Note: the PDK is modified. The flow below ran on IHP SG13G2 with a modified .lib file, in which the cells' delays, pin capacitances and power were randomly rescaled. The results are therefore not those of the original IHP SG13G2. The other PDK files (.lef, .gds, wire RC) are unchanged.

==> config.mk <==
export PLATFORM = ihp-sg13g2
export DESIGN_NAME = fft_sample_loader
export DESIGN_NICKNAME = d
export VERILOG_FILES = /design/src/rtl/fft_sample_loader.sv
export SDC_FILE = /design/constraint.sdc
export NUM_CORES = 1
export LEC_CHECK = 0
export ABC_AREA = 1
export BUFFER_PORTS_ARGS = -buffer_cell sg13g2_buf_2
export CAP_MARGIN = 10
export CELL_PAD_IN_SITES_DETAIL_PLACEMENT = 1
export CELL_PAD_IN_SITES_GLOBAL_PLACEMENT = 2
export CORE_UTILIZATION = 35
export CTS_CLUSTER_SIZE = 4
export DETAILED_ROUTE_END_ITERATION = 10
export LIB_FILES = /design/modified/sg13g2_stdcell_typ_1p20V_25C.lib
export PLACE_DENSITY = 0.79
export SYNTH_ARGS = -nofsm -noshare
export SYNTH_HDL_FRONTEND = slang
export SYNTH_SLANG_ARGS = --single-unit
export TNS_END_PERCENT = 100
==> constraint.sdc <==
create_clock -name iCLK -period 1.9 [get_ports iCLK]
set_input_delay 0.38 -clock iCLK [delete_from_list [all_inputs] [get_ports iCLK]]
set_output_delay 0.38 -clock iCLK [all_outputs]
set_load 0.02 [all_outputs]
==> src/rtl/fft_sample_loader.sv <==
// Streams signed samples into N_BANK write ports that feed the FFT buffer, then
// launches the FFT and waits for its done level before accepting the next frame.
module fft_sample_loader #(
  parameter int DATA_W = 16,
  parameter int N_BANK = 4,
  parameter int DEPTH  = 512
) (
  input  logic                              iCLK,
  input  logic                              iRESET,
  input  logic [DATA_W-1:0]                 iDATA,
  input  logic                              iVALID,
  output logic                              oREADY,
  input  logic                              iMODE,
  input  logic                              iBITREV,
  output logic [DATA_W-1:0]                 oDATA,
  output logic [N_BANK*$clog2(DEPTH)-1:0]   oADDR_WR,
  output logic [N_BANK-1:0]                 oWE,
  output logic                              oSTART,
  input  logic                              iFFT_RDY,
  output logic                              oBUSY,
  output logic [7:0]                        oFRAME_CNT
);

  localparam int ADDR_W = $clog2(DEPTH);
  localparam int BANK_W = (N_BANK > 1) ? $clog2(N_BANK) : 1;
  localparam int IDX_W  = ADDR_W + BANK_W;
  localparam logic [IDX_W-1:0] LAST_IDX = IDX_W'(N_BANK * DEPTH - 1);

  typedef enum logic [1:0] {
    S_FILL,
    S_LAUNCH,
    S_WAIT_FFT
  } state_t;

  state_t                     state_q, state_d;
  logic [IDX_W-1:0]           idx_q, idx_d;
  logic                       mode_q, mode_d;
  logic                       bitrev_q, bitrev_d;
  logic [DATA_W-1:0]          data_q, data_d;
  logic [N_BANK-1:0]          we_q, we_d;
  logic [N_BANK*ADDR_W-1:0]   addr_q, addr_d;
  logic [7:0]                 frame_cnt_q, frame_cnt_d;

  logic                       ready;
  logic                       accept;
  logic                       eff_mode;
  logic                       eff_bitrev;
  logic                       interleave;
  logic [BANK_W-1:0]          wr_bank;
  logic [ADDR_W-1:0]          lin_addr;
  logic [ADDR_W-1:0]          wr_addr;

  function automatic logic [ADDR_W-1:0] bit_reverse(input logic [ADDR_W-1:0] a);
    logic [ADDR_W-1:0] r;
    for (int i = 0; i < ADDR_W; i++) r[i] = a[ADDR_W-1-i];
    return r;
  endfunction

  // --- FSM: state register ---
  always_ff @(posedge iCLK) begin
    // NOTE: sequential state is assigned with <= so every register samples the
    // pre-edge values regardless of statement order.
    if (iRESET) state_q <= S_FILL;
    else        state_q <= state_d;
  end

  // --- FSM: next-state logic ---
  always_comb begin
    // NOTE: every variable written here gets a default first, so no path can
    // leave it unassigned and infer a latch.
    state_d = state_q;
    unique case (state_q)
      S_FILL:     if (accept && idx_q == LAST_IDX) state_d = S_LAUNCH;
      S_LAUNCH:   state_d = S_WAIT_FFT;
      S_WAIT_FFT: if (iFFT_RDY) state_d = S_FILL;
      default:    state_d = S_FILL;
    endcase
  end

  // --- FSM: outputs ---
  always_comb begin
    ready  = (state_q == S_FILL) && !iRESET;
    oSTART = (state_q == S_LAUNCH);
    oBUSY  = !((state_q == S_FILL) && (idx_q == '0));
  end

  assign accept = iVALID && ready;

  // The first sample of a frame uses the live mode pins; later ones the latched copy.
  assign eff_mode   = (idx_q == '0) ? iMODE   : mode_q;
  assign eff_bitrev = (idx_q == '0) ? iBITREV : bitrev_q;
  assign interleave = eff_mode && (N_BANK > 1);

  always_comb begin
    if (interleave) begin
      wr_bank  = idx_q[BANK_W-1:0];
      lin_addr = idx_q[IDX_W-1:BANK_W];
    end else begin
      wr_bank  = idx_q[IDX_W-1:ADDR_W];
      lin_addr = idx_q[ADDR_W-1:0];
    end
    wr_addr = eff_bitrev ? bit_reverse(lin_addr) : lin_addr;
  end

  // --- datapath next-state ---
  always_comb begin
    idx_d       = idx_q;
    mode_d      = mode_q;
    bitrev_d    = bitrev_q;
    data_d      = data_q;
    we_d        = '0;
    addr_d      = addr_q;
    frame_cnt_d = frame_cnt_q;

    if (accept) begin
      data_d = iDATA;
      if (idx_q == '0) begin
        mode_d   = iMODE;
        bitrev_d = iBITREV;
      end
      // idx parks on the last index; it only returns to 0 when the FFT completes.
      if (idx_q != LAST_IDX) idx_d = idx_q + IDX_W'(1);
      for (int b = 0; b < N_BANK; b++) begin
        if (wr_bank == BANK_W'(b)) begin
          we_d[b]                       = 1'b1;
          addr_d[b*ADDR_W +: ADDR_W]    = wr_addr;
        end
      end
    end

    if (state_q == S_LAUNCH)              frame_cnt_d = frame_cnt_q + 8'd1;
    if (state_q == S_WAIT_FFT && iFFT_RDY) idx_d      = '0;
  end

  always_ff @(posedge iCLK) begin
    if (iRESET) begin
      idx_q       <= '0;
      mode_q      <= 1'b0;
      bitrev_q    <= 1'b0;
      data_q      <= '0;
      we_q        <= '0;
      addr_q      <= '0;
      frame_cnt_q <= '0;
    end else begin
      idx_q       <= idx_d;
      mode_q      <= mode_d;
      bitrev_q    <= bitrev_d;
      data_q      <= data_d;
      we_q        <= we_d;
      addr_q      <= addr_d;
      frame_cnt_q <= frame_cnt_d;
    end
  end

  assign oREADY     = ready;
  assign oDATA      = data_q;
  assign oWE        = we_q;
  assign oADDR_WR   = addr_q;
  assign oFRAME_CNT = frame_cnt_q;

endmodule
==> ihp-sg13g2_excerpts/config.mk <==
# Excerpt of ihp-sg13g2/config.mk
# The design's config.mk overrides what is set with ?=.
export DONT_USE_CELLS += \
sg13g2_lgcp_1 \
sg13g2_sighold \
sg13g2_slgcp_1 \
sg13g2_dfrbp_2
export IO_PLACER_V ?= Metal2
export IO_PLACER_H ?= Metal3
export CORE_MARGIN ?= 17.5
export PLACE_DENSITY ?= 0.65
export MIN_ROUTING_LAYER    ?= Metal2
export MAX_ROUTING_LAYER    ?= Metal5
==> ihp-sg13g2_excerpts/tech.lef <==
# Excerpt of ihp-sg13g2/lef/sg13g2_tech.lef
LAYER Metal1
  TYPE ROUTING ;
  DIRECTION HORIZONTAL ;
  PITCH 0.42 ;
  WIDTH 0.16 ;
END Metal1
LAYER Metal2
  TYPE ROUTING ;
  DIRECTION VERTICAL ;
  PITCH 0.48 ;
  WIDTH 0.20 ;
END Metal2
LAYER Metal3
  TYPE ROUTING ;
  DIRECTION HORIZONTAL ;
  PITCH 0.42 ;
  WIDTH 0.20 ;
END Metal3
LAYER Metal4
  TYPE ROUTING ;
  DIRECTION VERTICAL ;
  PITCH 0.48 ;
  WIDTH 0.20 ;
END Metal4
LAYER Metal5
  TYPE ROUTING ;
  DIRECTION HORIZONTAL ;
  PITCH 0.42 ;
  WIDTH 0.20 ;
END Metal5
# Excerpt of ihp-sg13g2/lef/sg13g2_stdcell.lef
SITE CoreSite
  CLASS CORE ;
  SIZE 0.48 BY 3.78 ;
END CoreSite
==> ihp-sg13g2_excerpts/setRC.tcl <==
# Excerpt of ihp-sg13g2/setRC.tcl
# kohm/um and pF/um, for estimates until the routed wires are extracted.
set_layer_rc -layer Metal2 -resistance 2.53519E-03 -capacitance 1.69121E-04
set_layer_rc -layer Metal3 -resistance 1.54329E-03 -capacitance 1.82832E-04
set_layer_rc -layer Metal4 -resistance 6.31424E-04 -capacitance 1.66454E-04
set_layer_rc -layer Metal5 -resistance 6.84051E-04 -capacitance 8.57431E-05
set_wire_rc -signal -resistance 2.07259E-03 -capacitance 1.73072E-04
set_wire_rc -clock -resistance 2.48603E-03 -capacitance 1.44812E-04
==> ihp-sg13g2_excerpts/modified/cells.lib <==
/* modified .lib: these are not the original PDK's values */
/* Excerpt of the modified library that the flow read. It holds, for a selection of cell families,
   the type with the most total area after synthesis (run 1). It also covers part of the worst setup
   path after synthesis (run 1). Delay tables are given for some arcs of that path, cut to the rows
   and columns near its slews and loads. Where several tables fit an arc's edges, the slowest sets
   its delay; tables that set no delay on this path are left out. The other tables are samples, cut
   to their first index points. Other cells, attributes and tables are omitted. */
/* /design/modified/sg13g2_stdcell_typ_1p20V_25C.lib (modified) */
library (sg13g2_stdcell_typ_1p20V_25C) {
  delay_model : table_lookup;
  capacitive_load_unit (1,pf);
  leakage_power_unit : "1pW";
  time_unit : "1ns";
  voltage_unit : "1V";
  input_threshold_pct_fall : 50;
  input_threshold_pct_rise : 50;
  nom_voltage : 1.2;
  output_threshold_pct_fall : 50;
  output_threshold_pct_rise : 50;
  slew_lower_threshold_pct_fall : 20;
  slew_lower_threshold_pct_rise : 20;
  slew_upper_threshold_pct_fall : 80;
  slew_upper_threshold_pct_rise : 80;
  power_lut_template (POWER_7x7ds1) {
    variable_1 : input_transition_time;
    variable_2 : total_output_net_capacitance;
  }
  lu_table_template (TIMING_DELAY_7x7ds1) {
    variable_1 : input_net_transition;
    variable_2 : total_output_net_capacitance;
  }
  power_lut_template (passive_POWER_7x1ds1) {
    variable_1 : input_transition_time;
  }
  cell (sg13g2_a21oi_1) {
    area : 9.072;
    cell_leakage_power : 136.228;
    pin (Y) {
      direction : "output";
      function : "!((A1*A2)+B1)";
      timing () {
        related_pin : "A1";
        timing_sense : negative_unate;
        timing_type : combinational;
        cell_rise (TIMING_DELAY_7x7ds1) {
          index_1 ("0.0186, 0.0966");
          index_2 ("0.001, 0.0234, 0.039");
          values ( \
            "0.0464411, 0.176916, 0.266049", \
            "0.0719213, 0.20905, 0.298603" \
          );
        }
      }
      timing () {
        related_pin : "B1";
        timing_sense : negative_unate;
        timing_type : combinational;
        when : "(A1 * !A2)";
        cell_rise (TIMING_DELAY_7x7ds1) {
          index_1 ("0.0186, 0.0966, 0.174");
          index_2 ("0.001, 0.0234");
          values ( \
            "0.0438093, 0.176103", \
            "0.0707595, 0.210988", \
            "0.0871822, 0.244256" \
          );
        }
      }
    }
    pin (A1) {
      direction : "input";
      capacitance : 0.00319476;
    }
    pin (A2) {
      direction : "input";
      capacitance : 0.00323246;
    }
    pin (B1) {
      direction : "input";
      capacitance : 0.00305099;
    }
  }
  cell (sg13g2_and2_1) {
    area : 9.072;
    cell_leakage_power : 132.106;
    pin (X) {
      direction : "output";
      function : "(A*B)";
      timing () {
        related_pin : "A";
        timing_sense : positive_unate;
        timing_type : combinational;
        cell_rise (TIMING_DELAY_7x7ds1) {
          index_1 ("0.0966, 0.174");
          index_2 ("0.001, 0.0234, 0.039");
          values ( \
            "0.0797746, 0.136278, 0.171616", \
            "0.0968849, 0.154058, 0.189579" \
          );
        }
      }
    }
    pin (A) {
      direction : "input";
      capacitance : 0.00315277;
    }
    pin (B) {
      direction : "input";
      capacitance : 0.00314479;
    }
  }
  cell (sg13g2_buf_1) {
    area : 7.2576;
    cell_leakage_power : 116.936;
    pin (X) {
      direction : "output";
      function : "A";
    }
    pin (A) {
      direction : "input";
      capacitance : 0.00244446;
    }
  }
  cell (sg13g2_buf_2) {
    area : 9.072;
    pin (X) {
      direction : "output";
      function : "A";
      timing () {
        related_pin : "A";
        timing_sense : positive_unate;
        timing_type : combinational;
        cell_rise (TIMING_DELAY_7x7ds1) {
          index_1 ("0.0186, 0.0966, 0.174");
          index_2 ("0.001, 0.0468, 0.078");
          values ( \
            "0.0706461, 0.159015, 0.214158", \
            "0.117821, 0.207551, 0.262634", \
            "0.148344, 0.239941, 0.295108" \
          );
        }
      }
    }
    pin (A) {
      direction : "input";
      capacitance : 0.0028288;
    }
  }
  cell (sg13g2_buf_4) {
    area : 14.5152;
    pin (X) {
      direction : "output";
      function : "A";
      timing () {
        related_pin : "A";
        timing_sense : positive_unate;
        timing_type : combinational;
        cell_fall (TIMING_DELAY_7x7ds1) {
          index_1 ("0.0186, 0.0966, 0.174");
          index_2 ("0.001, 0.0936");
          values ( \
            "0.0786802, 0.159574", \
            "0.125805, 0.207969", \
            "0.156901, 0.241694" \
          );
        }
      }
    }
    pin (A) {
      direction : "input";
      capacitance : 0.00399832;
    }
  }
  cell (sg13g2_dfrbpq_1) {
    area : 48.9888;
    cell_leakage_power : 689.197;
    pin (Q) {
      direction : "output";
      function : "IQ";
      timing () {
        related_pin : "CLK";
        timing_sense : non_unate;
        timing_type : rising_edge;
        cell_rise (TIMING_DELAY_7x7ds1) {
          index_1 ("0.0186, 0.0966");
          index_2 ("0.001, 0.0234");
          values ( \
            "0.179759, 0.254789", \
            "0.222965, 0.298657" \
          );
        }
      }
    }
    pin (CLK) {
      direction : "input";
      capacitance : 0.00240962;
      internal_power () {
        rise_power (passive_POWER_7x1ds1) {
          index_1 ("0.0186, 0.0966, 0.174");
          values ( \
            "0.010384, 0.0100209, 0.0100457" \
          );
        }
      }
    }
    pin (D) {
      direction : "input";
      capacitance : 0.00123507;
    }
    pin (RESET_B) {
      direction : "input";
      capacitance : 0.00442539;
    }
    ff (IQ,IQN) {
      clear : "RESET_B'";
      clocked_on : "CLK";
      next_state : "D";
    }
  }
  cell (sg13g2_inv_1) {
    area : 5.4432;
    cell_leakage_power : 107.735;
    pin (Y) {
      direction : "output";
      function : "!(A)";
      timing () {
        related_pin : "A";
        timing_sense : negative_unate;
        timing_type : combinational;
        cell_rise (TIMING_DELAY_7x7ds1) {
          index_1 ("0.0186, 0.0966");
          index_2 ("0.001, 0.0234");
          values ( \
            "0.0283793, 0.117158", \
            "0.0549701, 0.175783" \
          );
        }
      }
    }
    pin (A) {
      direction : "input";
      capacitance : 0.00375636;
    }
  }
  cell (sg13g2_nand2_1) {
    area : 7.2576;
    cell_leakage_power : 93.4324;
    pin (Y) {
      direction : "output";
      function : "!(A*B)";
      timing () {
        related_pin : "A";
        timing_sense : negative_unate;
        timing_type : combinational;
        cell_fall (TIMING_DELAY_7x7ds1) {
          index_1 ("0.0186, 0.0966, 0.174, 0.3294, 0.6408");
          index_2 ("0.001, 0.0234");
          values ( \
            "0.0385911, 0.158902", \
            "0.0677519, 0.211967", \
            "0.0841891, 0.257533", \
            "0.106668, 0.329158", \
            "0.138545, 0.434848" \
          );
        }
      }
      internal_power () {
        related_pin : "B";
        rise_power (POWER_7x7ds1) {
          index_1 ("0.0186, 0.0966, 0.174");
          index_2 ("0.001, 0.0234, 0.039");
          values ( \
            "0.00145779, 0.00156805, 0.00154961", \
            "0.00134379, 0.00146632, 0.0014702", \
            "0.00143073, 0.00142023, 0.00144797" \
          );
        }
      }
    }
    pin (A) {
      direction : "input";
      capacitance : 0.00294365;
    }
    pin (B) {
      direction : "input";
      capacitance : 0.00303768;
    }
  }
  cell (sg13g2_nor2_1) {
    area : 7.2576;
    cell_leakage_power : 139.311;
    pin (Y) {
      direction : "output";
      function : "!(A+B)";
    }
    pin (A) {
      direction : "input";
      capacitance : 0.00334475;
    }
    pin (B) {
      direction : "input";
      capacitance : 0.00321097;
    }
  }
  cell (sg13g2_nor3_1) {
    area : 9.072;
    pin (Y) {
      direction : "output";
      function : "!(A+B+C)";
      timing () {
        related_pin : "C";
        timing_sense : negative_unate;
        timing_type : combinational;
        cell_rise (TIMING_DELAY_7x7ds1) {
          index_1 ("0.0186, 0.0966, 0.174");
          index_2 ("0.001, 0.0234, 0.039");
          values ( \
            "0.0797065, 0.371059, 0.56915", \
            "0.115896, 0.413714, 0.612582", \
            "0.139777, 0.457688, 0.656102" \
          );
        }
      }
    }
    pin (A) {
      direction : "input";
      capacitance : 0.00331208;
    }
    pin (B) {
      direction : "input";
      capacitance : 0.00332449;
    }
    pin (C) {
      direction : "input";
      capacitance : 0.00318864;
    }
  }
  cell (sg13g2_o21ai_1) {
    area : 9.072;
    cell_leakage_power : 149.435;
    pin (Y) {
      direction : "output";
      function : "!((A1+A2)*B1)";
      timing () {
        related_pin : "A1";
        timing_sense : negative_unate;
        timing_type : combinational;
        cell_rise (TIMING_DELAY_7x7ds1) {
          index_1 ("0.0186, 0.0966, 0.174");
          index_2 ("0.001, 0.0234, 0.039");
          values ( \
            "0.0561469, 0.187847, 0.278027", \
            "0.0800926, 0.215067, 0.305484", \
            "0.0956626, 0.238363, 0.329111" \
          );
        }
      }
      internal_power () {
        related_pin : "B1";
        rise_power (POWER_7x7ds1) {
          index_1 ("0.0186, 0.0966");
          index_2 ("0.001, 0.0234, 0.039");
          values ( \
            "0.00153626, 0.00200214, 0.00199522", \
            "0.00139714, 0.00178803, 0.00182338" \
          );
        }
      }
    }
    pin (A1) {
      direction : "input";
      capacitance : 0.00387728;
    }
    pin (A2) {
      direction : "input";
      capacitance : 0.00384169;
    }
    pin (B1) {
      direction : "input";
      capacitance : 0.00369107;
    }
  }
  cell (sg13g2_tiehi) {
    area : 7.2576;
    cell_leakage_power : 78.3892;
    pin (L_HI) {
      direction : "output";
      function : "1";
    }
  }
  cell (sg13g2_xnor2_1) {
    area : 14.5152;
    cell_leakage_power : 188.924;
    pin (Y) {
      direction : "output";
      function : "!(A^B)";
      timing () {
        related_pin : "A";
        timing_sense : non_unate;
        timing_type : combinational;
        cell_rise (TIMING_DELAY_7x7ds1) {
          index_1 ("0.0186, 0.0966");
          index_2 ("0.001, 0.0234");
          values ( \
            "0.0446048, 0.15286", \
            "0.067189, 0.179238" \
          );
        }
      }
    }
    pin (A) {
      direction : "input";
      capacitance : 0.00539692;
    }
    pin (B) {
      direction : "input";
      capacitance : 0.00488478;
    }
  }
}
# results with the modified .lib
Word level (Yosys, flattened, before mapping)
Index checks and enable logic that the tools add are counted.
Widths: inputs -> output; s select.

cells by class
  add/sub/neg operators = 2
  eq/ne operators = 9
  mux-type cells = 12
  bitwise operators = 1
  reductions and logical operators = 18

operators with widths
  kind                   count
  $mux 9                 2
  $reduce_and 2->1       6
  $add 11x1->11 const B  1
  $eq 11x11->1 const B   1
  $logic_not 11->1       1
  $ne 11x11->1 const B   1
  $add 8x1->8 const B    1
  $eq 2x2->1 const B     3
  $mux 1                 6
  $mux 2                 3
  $pmux 2 s3             1
  $logic_and 1x1->1      5
  $eq 2x1->1 const B     2
  $logic_not 2->1        2
  $ne 2x2->1 const B     2
  $reduce_or 2->1        2
  $logic_not 1->1        2
  $not 1->1              1

word-level totals
  register bits after elaboration = 79
  output and inout port bits = 67
  logic and storage cells = 53

Logic depth before layout (Yosys ltp)
Gate-level depths: netlist (run 1).

  word-level depth = 6
  mapped depth = 12
  mapped depth without buffers = 11

Worst setup path after synthesis (run 1)
OpenSTA, ideal clock, no wires.

  kind = input port to flip-flop
  from = input port iRESET
  to = register addr_q[24] (netlist: oADDR_WR[24])
  arrival time = 1.723 ns
  path slack = 0.030 ns
  stages on the path = 9
  path through = buf_4 > nor3_1 > nand2_1 > buf_4 > a21oi_1 > and2_1 > buf_2 > nand2_1 > a21oi_1

between the ends
  longest elaborated chain between the ends = 4

ends and longest elaborated chain
  item                               RTL line  source
  start: declaration                 9         input logic iRESET,
  $logic_not 1->1                    82        ready = (state_q == S_FILL) && !iRESET;
  $logic_and 1x1->1                  82
  via oREADY                         12        output logic oREADY,
  $logic_and 1x1->1                  87        assign accept = iVALID && ready;
  $reduce_and 2->1 (no source line)  n/a
  end signal: assignment             150       addr_q <= addr_d;
  end: declaration                   41        logic [N_BANK*ADDR_W-1:0] addr_q, addr_d;

The timed path passes the listed nets, and every way through them passes these cells.
A chain may end at the register's enable or synchronous reset.

Final worst setup path (run 1)
  from = register idx_q[1]
  to = register addr_q[15] (netlist: oADDR_WR[15])

between the ends
  longest elaborated chain between the ends = 5
  elaborated cells on any way between the ends = 8
  classes of those cells = eq/ne: 1; mux: 5; reduce/logical: 2

ends and longest elaborated chain
  item                               RTL line  source
  start: declaration                 36        logic [IDX_W-1:0] idx_q, idx_d;
  start signal: assignment           145       idx_q <= idx_d;
  $logic_not 11->1                   90, 91
  $mux 1                             n/a
  $mux 2                             95        if (interleave) begin
  $eq 2x1->1                         124       if (wr_bank == BANK_W'(b)) begin
  $reduce_and 2->1 (no source line)  n/a

Parallel ways exist; a longest one is shown, timed or not.

Cells and area after synthesis (run 1), for the excerpt's cell types
cells by type
  cell type                      count  area of all instances (µm²)
  dfrbpq_1                       79     3870.1
  o21ai_1                        67     607.8
  nand2_1                        75     544.3
  a21oi_1                        59     535.2
  inv_1                          36     196.0
  and2_1                         20     181.4
  nor2_1                         20     145.2
  buf_1                          10     72.6
  xnor2_1                        5      72.6
  nor3_1                         6      54.4
  buf_4                          3      43.5
  buf_2                          3      27.2
  tiehi                          1      7.3
  types not in the excerpt (14)  63     702.2
  total                          447    7059.8

Worst setup path after synthesis (run 1), arc by arc
OpenSTA, ideal clock, no wires.

start of the path
  kind = input port to flip-flop
  arrival at the input port = 0.3800 ns

arc by arc
  cell type  pins     transitions   input slew (ns)  load (pF)  arc delay (ns)  output arrival (ns)
  buf_4      A -> X   fall -> fall  0.0000           0.0228     0.0864          0.4664
  nor3_1     C -> Y   fall -> rise  0.0399           0.0230     0.3773          0.8437
  nand2_1    A -> Y   rise -> fall  0.4621           0.0075     0.1941          1.0378
  buf_4      A -> X   fall -> fall  0.1564           0.0327     0.1787          1.2165
  a21oi_1    B1 -> Y  fall -> rise  0.0555           0.0148     0.1401          1.3566
  and2_1     A -> X   rise -> rise  0.1489           0.0029     0.0961          1.4527
  buf_2      A -> X   rise -> rise  0.0248           0.0297     0.1298          1.5825
  nand2_1    A -> Y   rise -> fall  0.0894           0.0032     0.0792          1.6617
  a21oi_1    A1 -> Y  fall -> rise  0.0612           0.0012     0.0617          1.7234

at the end point
  arrival time = 1.7234 ns
  data required time = 1.7534 ns
  path slack = 0.0299 ns

# results with the modified .lib
==> impl_metrics.py, run 1 <==
metrics = {
    "outcome": {
        "status": "finished with violations",
        "violations": "max-fanout violations",
    },
    "placement": {
        "dp_cells": 648,
        "portBuffers": 88,
        "placed_cell_area_um2": 8653,
        "pre_cts_ws_ps": -70.80,
        "hpwl_um": 12720,
        "routabilityCongestion": 0.5186,
    },
    "clocking": {
        "cts-htree-levels": 4,
        "clock_sinks": 79,
        "clockRootBuffer": "buf_8",
        "cts_tree": "built",
        "insertion_delay_ps": 400,
        "clk_pin_slew_ps": 40,
        "cts_buffers": 17,
        "cts.path.max_buffers": 2,
    },
    "floorplanning": {
        "ios": 89,
        "taps": 0,
        "die_y_um": 177.0,
        "rows": 37,
        "die_area_um2": 31340,
        "die_w_um": 177.0,
        "core_region_area_um2": 19800,
        "start_util_pct": 35.65,
    },
    "route": {
        "first_pass_iters": 4,
        "vias_per_cell": 5.196,
        "finalWirelength_um": 15920,
        "num_vias": 3507,
        "wl_per_cell_um": 23.59,
        "ant_nets": 0,
        "drt_iter0_markers": 155,
        "drc_errors": 0,
    },
    "cells_and_area": {
        "finalNonFillerCells": 675,
        "diodes": 0,
        "layout.nets": 698,
        "drive_gt1_share_pct": 22.96,
        "fin_area_um2": 9511,
        "nFillCells": 1392,
        "area_growth_pct": 34.72,
    },
    "yosys": {
        "yosysTopAreaCell": "dfrbpq_1",
        "synth_area_leaders": "dfrbpq_1, o21ai_1, nand2_1",
        "avgSynthCellArea_um2": 15.79,
        "syn_inst": 447,
        "yosysSeqAreaShare_pct": 54.82,
        "synth_top_area_share_pct": 54.82,
        "yosys_warnings": 1,
        "syn-cell-area_um2": 7060,
        "ys_ff_latch": 79,
        "ys_types": 27,
    },
    "critical_path": {
        "path_max_fanout": 5,
        "cp_slowest_cell": "dfrbpq_2",
        "critPathRequiredTime_ps": 2150,
        "crit_chain": "nor2_2 -> and2_2 -> and2_2 -> nand2_2 -> o21ai_1 -> buf_2 -> o21ai_1 -> o21ai_1 -> buf_2 -> nand2_1 -> a21oi_1",
        "startpoint_type": "flip-flop",
        "cp_common_cell": "o21ai_1",
        "max_stage_delay_ps": 230,
        "crit_type": "reg -> reg",
        "cp-end-kind": "flip-flop",
        "r2r_setup_slack_ps": 100,
        "worstPathArrival_ps": 2050,
    },
    "sta": {
        "finalHoldWorstSlack_ps": 181.9,
        "drv_fanout": 1,
        "drv_slew": 0,
        "worstMarginPinSlew_ps": 302.8,
        "fin_skew_ps": 10.31,
        "maxSlewHeadroom_pct": 87.93,
        "min_period_ps": 1800,
        "setup_violations": 0,
        "post-route-period-util_pct": 94.73,
        "fmax_mhz": 555.6,
        "finalWorstSetupSlack_ps": 100.1,
        "finalHoldViolations": 0,
    },
    "hold_path": {
        "hold_path_class": "in -> reg",
    },
    "grt": {
        "grt_overflow": 0,
        "grt_start_max_net_pins": 17,
        "grt_usage_pct": 7.006,
        "grt_pass1_vias": 3756,
        "grt_pass1_wl_um": 24840,
        "antenna_found_initial": 0,
    },
    "power_and_ir_drop": {
        "power_mw": 4.121,
        "ir_drop_mv": 10.08,
        "p_leak_nw": 837.3,
        "pwr_density_cell_nw_per_um2": 433.3,
    },
    "run": {
        "max_cap_viol_count": 0,
    },
}
==> synthesized netlist by cell type (all sizes together) <==
cell type,instances
a21oi,60
and2,22
and3,6
and4,2
buf,19
dfrbpq,79
inv,41
nand2,89
nand2b,2
nand3,19
nand3b,1
nor2,24
nor2b,2
nor3,6
o21ai,67
tiehi,1
xnor2,5
xor2,2
==> state kept, by name, summed over array words and instances, names as in the netlist <==
| register | count |
|---|---|
| oADDR_WR | 36 |
| mode_q | 1 |
| state_q | 2 |
| oFRAME_CNT | 8 |
| idx_q | 11 |
| bitrev_q | 1 |
| oDATA | 16 |
| oWE | 4 |
==> critical path: cells and delay by family (launching register included) <==
family                 cells  cell delay, ps
AO/OA/AOI/OAI              4             590
AND/OR/NAND/NOR            5             520
buffers and inverters      2             350
flip-flops                 1             230
==> cells by family (layout without fill, tap and decap cells) <==
logic type             after synthesis  in the layout  synth area share, %
AND/OR/NAND/NOR                    173            173                20.82
AO/OA/AOI/OAI                      127            127                16.40
flip-flops                          79             79                54.82
buffers and inverters               60            210                6.425
XOR/XNOR                             7              7                1.439
other                                1             79               0.1028
==> stage by stage <==
step | TNS (ps) | util (%)
after CTS | 0 | 47.59
after detailed placement | -272.5 | 43.69
final | 0 | 48.03
after floorplan | 0 | -
after global routing | -13.59 | 48.03
after global placement | -18.48 | 43.69
==> per-layer routing <==
layer / track usage (%) / wire, um
Metal2: 18.20 / 9159
Metal3: 10.57 / 6589
Metal4: 0.1011 / 176
Metal5: 0 / 0
==> layout make-up <==
cell class | count | area [um^2] | area share (%)
multi-input combinational | 307 | 2751 | 28.92
clock buffer | 18 | 756.6 | 7.955
tie | 79 | 573.4 | 6.028
timing repair buffer | 151 | 1312 | 13.79
inverter | 41 | 239.5 | 2.518
sequential | 79 | 3879 | 40.79
==> placed cells by master, fill, tap and decap left out, types with 16 or more instances in the layout <==
cell type  count
nand3_1       19
inv_1         36
buf_2         97
nand2_2       16
nor2_1        18
nand2_1       73
buf_16        16
o21ai_1       67
tiehi         79
dfrbpq_1      74
buf_1         52
a21oi_1       58
and2_1        19
==> what timing repair did <==
action / 4_1_cts / 5_1_grt
resized for setup: 0 / 15
hold buffers: 0 / 0
pin swaps: 1 / 10
setup buffers: 2 / 7
endpoints found under the setup margin: 12 / 34
==> worst paths after layout <==
| kind | from | to | depth (start not counted) |
|---|---|---|---|
| max | idx_q[1] | oADDR_WR[15] | 11 |
| min | iDATA[10] | oDATA[10] | 3 |
| max reg2reg | idx_q[1] | oADDR_WR[15] | 11 |
| min reg2reg | oFRAME_CNT[7] | oFRAME_CNT[7] | 1 |
==> power by group <==
group | total (mW) | internal (mW) | switching, mW
Clock | 1.68 | 1.15 | 0.527
Combinational | 0.270 | 0.0828 | 0.187
Sequential | 2.17 | 2.16 | 0.0149
Power figures use the tool's default switching activity.
==> run 2: changes to the inputs <==
--- a/config.mk
+++ b/config.mk
@@ -5,16 +5,16 @@
 export SDC_FILE = /design/constraint.sdc
 export NUM_CORES = 1
 export LEC_CHECK = 0
-export ABC_AREA = 1
 export BUFFER_PORTS_ARGS = -buffer_cell sg13g2_buf_2
 export CAP_MARGIN = 10
 export CELL_PAD_IN_SITES_DETAIL_PLACEMENT = 1
 export CELL_PAD_IN_SITES_GLOBAL_PLACEMENT = 2
-export CORE_UTILIZATION = 35
+export CORE_ASPECT_RATIO = 1.75
+export CORE_UTILIZATION = 37
 export CTS_CLUSTER_SIZE = 4
 export DETAILED_ROUTE_END_ITERATION = 10
 export LIB_FILES = /design/modified/sg13g2_stdcell_typ_1p20V_25C.lib
-export PLACE_DENSITY = 0.79
+export PLACE_DENSITY = 0.8
 export SYNTH_ARGS = -nofsm -noshare
 export SYNTH_HDL_FRONTEND = slang
 export SYNTH_SLANG_ARGS = --single-unit
# results with the modified .lib
==> run 2 against run 1 <==
Net effect:
- the flow finishes with violations (max-fanout violations, negative setup slack)
- clock power about the same
- global-route usage down 0.087 points
- count of clock-buffer cells in the layout is the same
- core utilization increased by 2.5 points
- critical path type is now reg -> out
- highest routed layer unchanged
==> impl_metrics.py, run 2 <==
metrics = {
    "outcome": {
        "status": "finished with violations",
        "violations": "max-fanout violations, negative setup slack",
    },
    "yosys": {
        "yosysMostFrequentCell": "dfrbpq_1",
        "yosysSeqAreaShare_pct": 56.15,
        "yosysTopAreaCell": "dfrbpq_1",
        "synth_top_area_share_pct": 56.15,
        "synth_top_cells_by_count": "dfrbpq_1, mux2_1, nand2_1, nor2b_1, nand2b_1",
        "synth_area_leaders": "dfrbpq_1, mux2_1, nand2_1",
        "avgSynthCellArea_um2": 18.88,
        "ys_ff_latch": 79,
        "yosys_warnings": 1,
        "syn_inst": 365,
        "dominantRegCellSynth": "dfrbpq_1",
        "ys_types": 32,
        "syn-cell-area_um2": 6893,
    },
    "power_and_ir_drop": {
        "pwr_density_cell_nw_per_um2": 438.0,
        "ir_drop_mv": 6.439,
        "p_leak_nw": 744.9,
        "power_mw": 4.041,
    },
    "cells_and_area": {
        "nFillCells": 1242,
        "fin_area_um2": 9226,
        "area_growth_pct": 33.85,
        "layout_common_cells": "buf_2, tiehi, dfrbpq_1",
        "diodes": 0,
        "fin_util_pct": 50.56,
        "drive_gt1_share_pct": 23.00,
        "largest_reg_flops": 36,
        "finalNonFillerCells": 574,
        "final_common_cell": "buf_2",
        "layout.nets": 597,
    },
    "clocking": {
        "insertion_delay_ps": 390,
        "cts_tree": "built",
        "clock_sinks": 79,
        "clockRootBuffer": "buf_8",
        "clk_pin_slew_ps": 40,
        "cts-htree-levels": 4,
        "cts_buffers": 17,
        "cts.path.max_buffers": 2,
    },
    "sta": {
        "tns_ps": -88.43,
        "worstMarginPinSlew_ps": 350.7,
        "fin_skew_ps": 3.123,
        "setup_violations": 1,
        "rsz0062_at_grt": "yes",
        "min_period_ps": 1988,
        "drv_fanout": 1,
        "fmax_mhz": 502.9,
        "drv_slew": 0,
        "finalWorstSetupSlack_ps": -88.43,
        "maxSlewHeadroom_pct": 86.01,
        "finalHoldViolations": 0,
        "finalHoldWorstSlack_ps": 170.8,
        "post-route-period-util_pct": 104.7,
    },
    "floorplanning": {
        "core_region_area_um2": 18250,
        "die_y_um": 215.6,
        "rows": 47,
        "taps": 0,
        "start_util_pct": 37.77,
        "die_w_um": 138.2,
        "ios": 89,
        "die_area_um2": 29790,
    },
    "critical_path": {
        "startpoint_type": "flip-flop",
        "worstPathArrival_ps": 1610,
        "crit_type": "reg -> out",
        "crit_family": "simple AND/OR/NAND/NOR gates",
        "cp-end-kind": "output port",
        "cp_common_cell": "buf_2",
        "max_stage_delay_ps": 240,
        "crit_chain": "nor4_2 -> nand4_1 -> buf_2 -> or3_1 -> buf_2",
        "path_buf_inv": 2,
        "cp_slowest_cell": "nor4_2",
        "r2r_setup_slack_ps": 70,
        "path_max_fanout": 4,
        "critPathRequiredTime_ps": 1520,
    },
    "route": {
        "vias_per_cell": 5.157,
        "drt_iter0_markers": 119,
        "ant_nets": 0,
        "finalWirelength_um": 14580,
        "wl_per_cell_um": 25.40,
        "first_pass_iters": 4,
        "drc_errors": 0,
        "num_vias": 2960,
    },
    "placement": {
        "routabilityCongestion": 0.5364,
        "pre_cts_ws_ps": 181.4,
        "hpwl_um": 11660,
        "dp_cells": 546,
        "placed_cell_area_um2": 8344,
        "portBuffers": 88,
    },
    "grt": {
        "grt_pass1_wl_um": 22150,
        "antenna_found_initial": 0,
        "grt_usage_pct": 6.918,
        "grt_start_max_net_pins": 17,
        "grt_pass1_vias": 3133,
        "grt_overflow": 0,
    },
    "run": {
        "max_cap_viol_count": 0,
    },
    "hold_path": {
        "hold_path_class": "in -> reg",
    },
}
## run 2: changes by cell type in the layout (fill, tap and decap cells not counted), moves of 8 or more
cell      delta
a21oi_1     -41
and2_1      -15
buf_1       -18
inv_1       -30
mux2_1      +40
nand2_1     -32
nand2_2     -16
nand2b_1    +26
nand3_1      -8
nor2b_1     +30
o21ai_1     -43
## run 2: power by group
group / internal, mW / total (mW) / switching, mW
sequential: 2.15 / 2.17 / 0.0152
clock: 1.15 / 1.67 / 0.521
combinational: 0.0804 / 0.203 / 0.122
total: 3.38 / 4.04 / 0.659
## run 2: cell type report
type | count | area (um^2) | share of cell area, %
Sequential cell | 79 | 3877 | 42.03
Multi-Input combinational cell | 258 | 2767 | 29.99
Timing Repair Buffer | 134 | 1219 | 13.22
Clock buffer | 18 | 756.6 | 8.201
Tie cell | 79 | 573.4 | 6.214
Inverter | 6 | 32.66 | 0.3540
## run 2: cell families (layout without fill, tap and decap cells)
kind of cell | after synthesis | after routing | synth area share (%)
AO/OA/AOI/OAI | 43 | 43 | 5.765
XOR/XNOR | 13 | 13 | 2.738
buffers and inverters | 27 | 158 | 3.738
flip-flops | 79 | 79 | 56.15
multiplexers | 41 | 41 | 10.79
other | 1 | 79 | 0.1053
AND/OR/NAND/NOR | 161 | 161 | 20.72
## run 2: layer usage
metal	up-vias	wire, um	share of wire (%)	global-route usage, %
Metal1	1614	-	-	-
Metal2	1324	8834	61	19.87
Metal3	22	5651	39	9.324
Metal4	0	90	0.62	0
Metal5	-	0	0	0
## run 2: final timing paths
check	endpoint	startpoint	cells past startpoint
worst min-delay path	oDATA[4]	iDATA[4]	3
worst min register to register	oDATA[1]	oDATA[1]	2
worst max-delay path	oBUSY	idx_q[3]	5
worst max register to register	oADDR_WR[17]	idx_q[3]	9
## run 2: timing repair
item	CTS	global route
setup buffers	6	7
gates resized for setup	8	4
setup endpoints to repair	1	13
hold buffers	0	0
pin swaps	2	3
## run 2: worst min-delay path, stage by stage
cell and delay (ps):
buf_2 70, nand2_1 50, o21ai_1 30
==> run 3: changes to the inputs <==
--- a/config.mk
+++ b/config.mk
@@ -5,16 +5,17 @@
 export SDC_FILE = /design/constraint.sdc
 export NUM_CORES = 1
 export LEC_CHECK = 0
+export ABC_AREA = 1
 export BUFFER_PORTS_ARGS = -buffer_cell sg13g2_buf_2
 export CAP_MARGIN = 10
 export CELL_PAD_IN_SITES_DETAIL_PLACEMENT = 1
 export CELL_PAD_IN_SITES_GLOBAL_PLACEMENT = 2
 export CORE_ASPECT_RATIO = 1.75
-export CORE_UTILIZATION = 37
+export CORE_UTILIZATION = 35
 export CTS_CLUSTER_SIZE = 4
 export DETAILED_ROUTE_END_ITERATION = 10
 export LIB_FILES = /design/modified/sg13g2_stdcell_typ_1p20V_25C.lib
-export PLACE_DENSITY = 0.8
+export PLACE_DENSITY = 0.79
 export SYNTH_ARGS = -nofsm -noshare
 export SYNTH_HDL_FRONTEND = slang
 export SYNTH_SLANG_ARGS = --single-unit
# results with the modified .lib
==> run 3 against run 2 <==
Net effect:
- the flow finishes with violations (max-fanout violations)
- total power up 2.4%
- core utilization down 2.4 points
- sequential share of layout area down 1.5 points
- worst setup slack better by 190 ps
- wire length up 15%
- flip-flop and latch count unchanged
- fmax up 10%
- die area up 6.5%
- final cell count up 17%
- critical path depth up 6
- design area up 3.4%
- non-clock buffer count up 13
- critical endpoint is now oADDR_WR[17]
- highest routed layer unchanged
==> impl_metrics.py, run 3 (synthesized netlist as in run 1, its figures left out) <==
metrics = {
    "outcome": {
        "status": "finished with violations",
        "violations": "max-fanout violations",
    },
    "sta": {
        "rsz0062_at_grt": "yes",
        "fin_skew_ps": 7.345,
        "tns_ps": 0,
        "setup_violations": 0,
        "fmax_mhz": 555.3,
        "drv_fanout": 1,
        "min_period_ps": 1801,
        "drv_slew": 0,
        "maxSlewHeadroom_pct": 86.26,
        "worstMarginPinSlew_ps": 344.6,
        "finalHoldViolations": 0,
        "post-route-period-util_pct": 94.78,
    },
    "power_and_ir_drop": {
        "ir_drop_mv": 4.710,
        "p_leak_nw": 839.7,
        "pwr_density_cell_nw_per_um2": 433.4,
    },
    "cells_and_area": {
        "drive_gt1_share_pct": 22.95,
        "layout_common_cells": "buf_2, tiehi, dfrbpq_1",
        "largest_reg_flops": 36,
        "nFillCells": 1419,
        "fin_util_pct": 48.14,
        "final_common_cell": "buf_2",
        "area_growth_pct": 35.18,
        "fin_area_um2": 9544,
        "layout.nets": 694,
        "diodes": 0,
        "finalNonFillerCells": 671,
    },
    "floorplanning": {
        "start_util_pct": 35.61,
        "ios": 89,
        "die_w_um": 142.4,
        "die_area_um2": 31730,
        "core_region_area_um2": 19830,
        "taps": 0,
        "rows": 49,
        "die_y_um": 222.9,
    },
    "route": {
        "first_pass_iters": 4,
        "drc_errors": 0,
        "vias_per_cell": 5.206,
        "ant_nets": 0,
        "finalWirelength_um": 16820,
        "num_vias": 3493,
        "wl_per_cell_um": 25.06,
        "drt_iter0_markers": 149,
    },
    "placement": {
        "hpwl_um": 13790,
        "portBuffers": 88,
        "dp_cells": 649,
        "routabilityCongestion": 0.5958,
        "placed_cell_area_um2": 8735,
    },
    "clocking": {
        "insertion_delay_ps": 400,
        "clock_sinks": 79,
        "clk_pin_slew_ps": 40,
        "cts-htree-levels": 4,
        "cts_buffers": 17,
        "clockRootBuffer": "buf_8",
        "cts.path.max_buffers": 2,
        "cts_tree": "built",
    },
    "grt": {
        "use_metal4_pct": 0.2453,
        "grt_pass1_vias": 3799,
        "grt_pass1_wl_um": 25860,
        "top_usage_layer": "Metal2",
        "grt_usage_pct": 7.489,
        "gr-usage-metal3_pct": 9.943,
        "use_metal2_pct": 20.98,
        "antenna_found_initial": 0,
        "grt_start_max_net_pins": 17,
        "grt_overflow": 0,
    },
    "critical_path": {
        "critPathRequiredTime_ps": 2160,
        "cp-end-kind": "flip-flop",
        "startpoint_type": "flip-flop",
        "worstPathArrival_ps": 2060,
        "path_max_fanout": 5,
        "crit_type": "reg -> reg",
    },
    "hold_path": {
        "hold_path_class": "in -> reg",
    },
    "run": {
        "max_cap_viol_count": 0,
    },
}
==> run 3: cell count changes in the layout (fill, tap and decap cells not counted), moves of 4 or more <==
cell	before	now
nor2b_1	32	2
a21oi_1	17	59
o21ai_1	24	67
mux2_1	40	0
and2_1	4	20
inv_1	6	36
xor2_1	6	2
nand2b_1	28	2
nand3_1	11	19
nand2_2	0	15
buf_1	34	42
nand2_1	41	74
==> run 3: layout make-up <==
type / instances / area, um^2 / area share, %
sequential: 79 / 3872 / 40.57
inverter: 41 / 239.5 / 2.510
timing repair buffer: 147 / 1363 / 14.28
multi-input combinational: 307 / 2740 / 28.71
clock buffer: 18 / 756.6 / 7.928
tie: 79 / 573.4 / 6.008
==> run 3: through the flow <==
stage	worst slack, ps	power, mW	hold WS, ps
global placement	-2.706	2.459	310.9
finish	99.15	4.136	188.0
CTS	23.04	4.169	164.6
global route	-24.74	4.273	158.6
floorplan	29.94	2.346	313.0
detailed placement	-8.538	2.466	327.1
==> run 3: path summary, 6_finish.rpt <==
kind                 startpoint       endpoint  slack [ps]  depth (start not counted)
hold / removal        iDATA[10]      oDATA[10]         190                          3
setup / recovery      idx_q[10]   oADDR_WR[17]         100                         11
setup reg to reg      idx_q[10]   oADDR_WR[17]         100                         11
hold reg to reg   oFRAME_CNT[7]  oFRAME_CNT[7]         330                          1
==> run 3: repair_timing <==
| item | CTS | global route |
|---|---|---|
| setup buffers | 2 | 3 |
| endpoints found under the setup margin | 9 | 44 |
| resized for setup | 0 | 8 |
| pin swaps | 1 | 5 |
| hold buffers | 0 | 0 |
==> run 3: per-layer routing <==
layer   vias up  routed length [um]
Metal1     1913                   -
Metal2     1550               10170
Metal3       30                6310
Metal4        0                 336
Metal5        -                   0
==> run 3: worst max-delay path, stage by stage (launching register included) <==
cell      delay, ps
dfrbpq_1        230
nor2_1          110
and2_2          120
and2_1          100
nand2_2         110
o21ai_1         190
buf_2           170
o21ai_1          90
o21ai_1         210
buf_2           170
nand2_1          90
a21oi_1          70
==> run 3: report_power, final <==
part           internal (mW)  switching, mW
registers               2.15         0.0167
clock network           1.15          0.535
logic                 0.0872          0.189
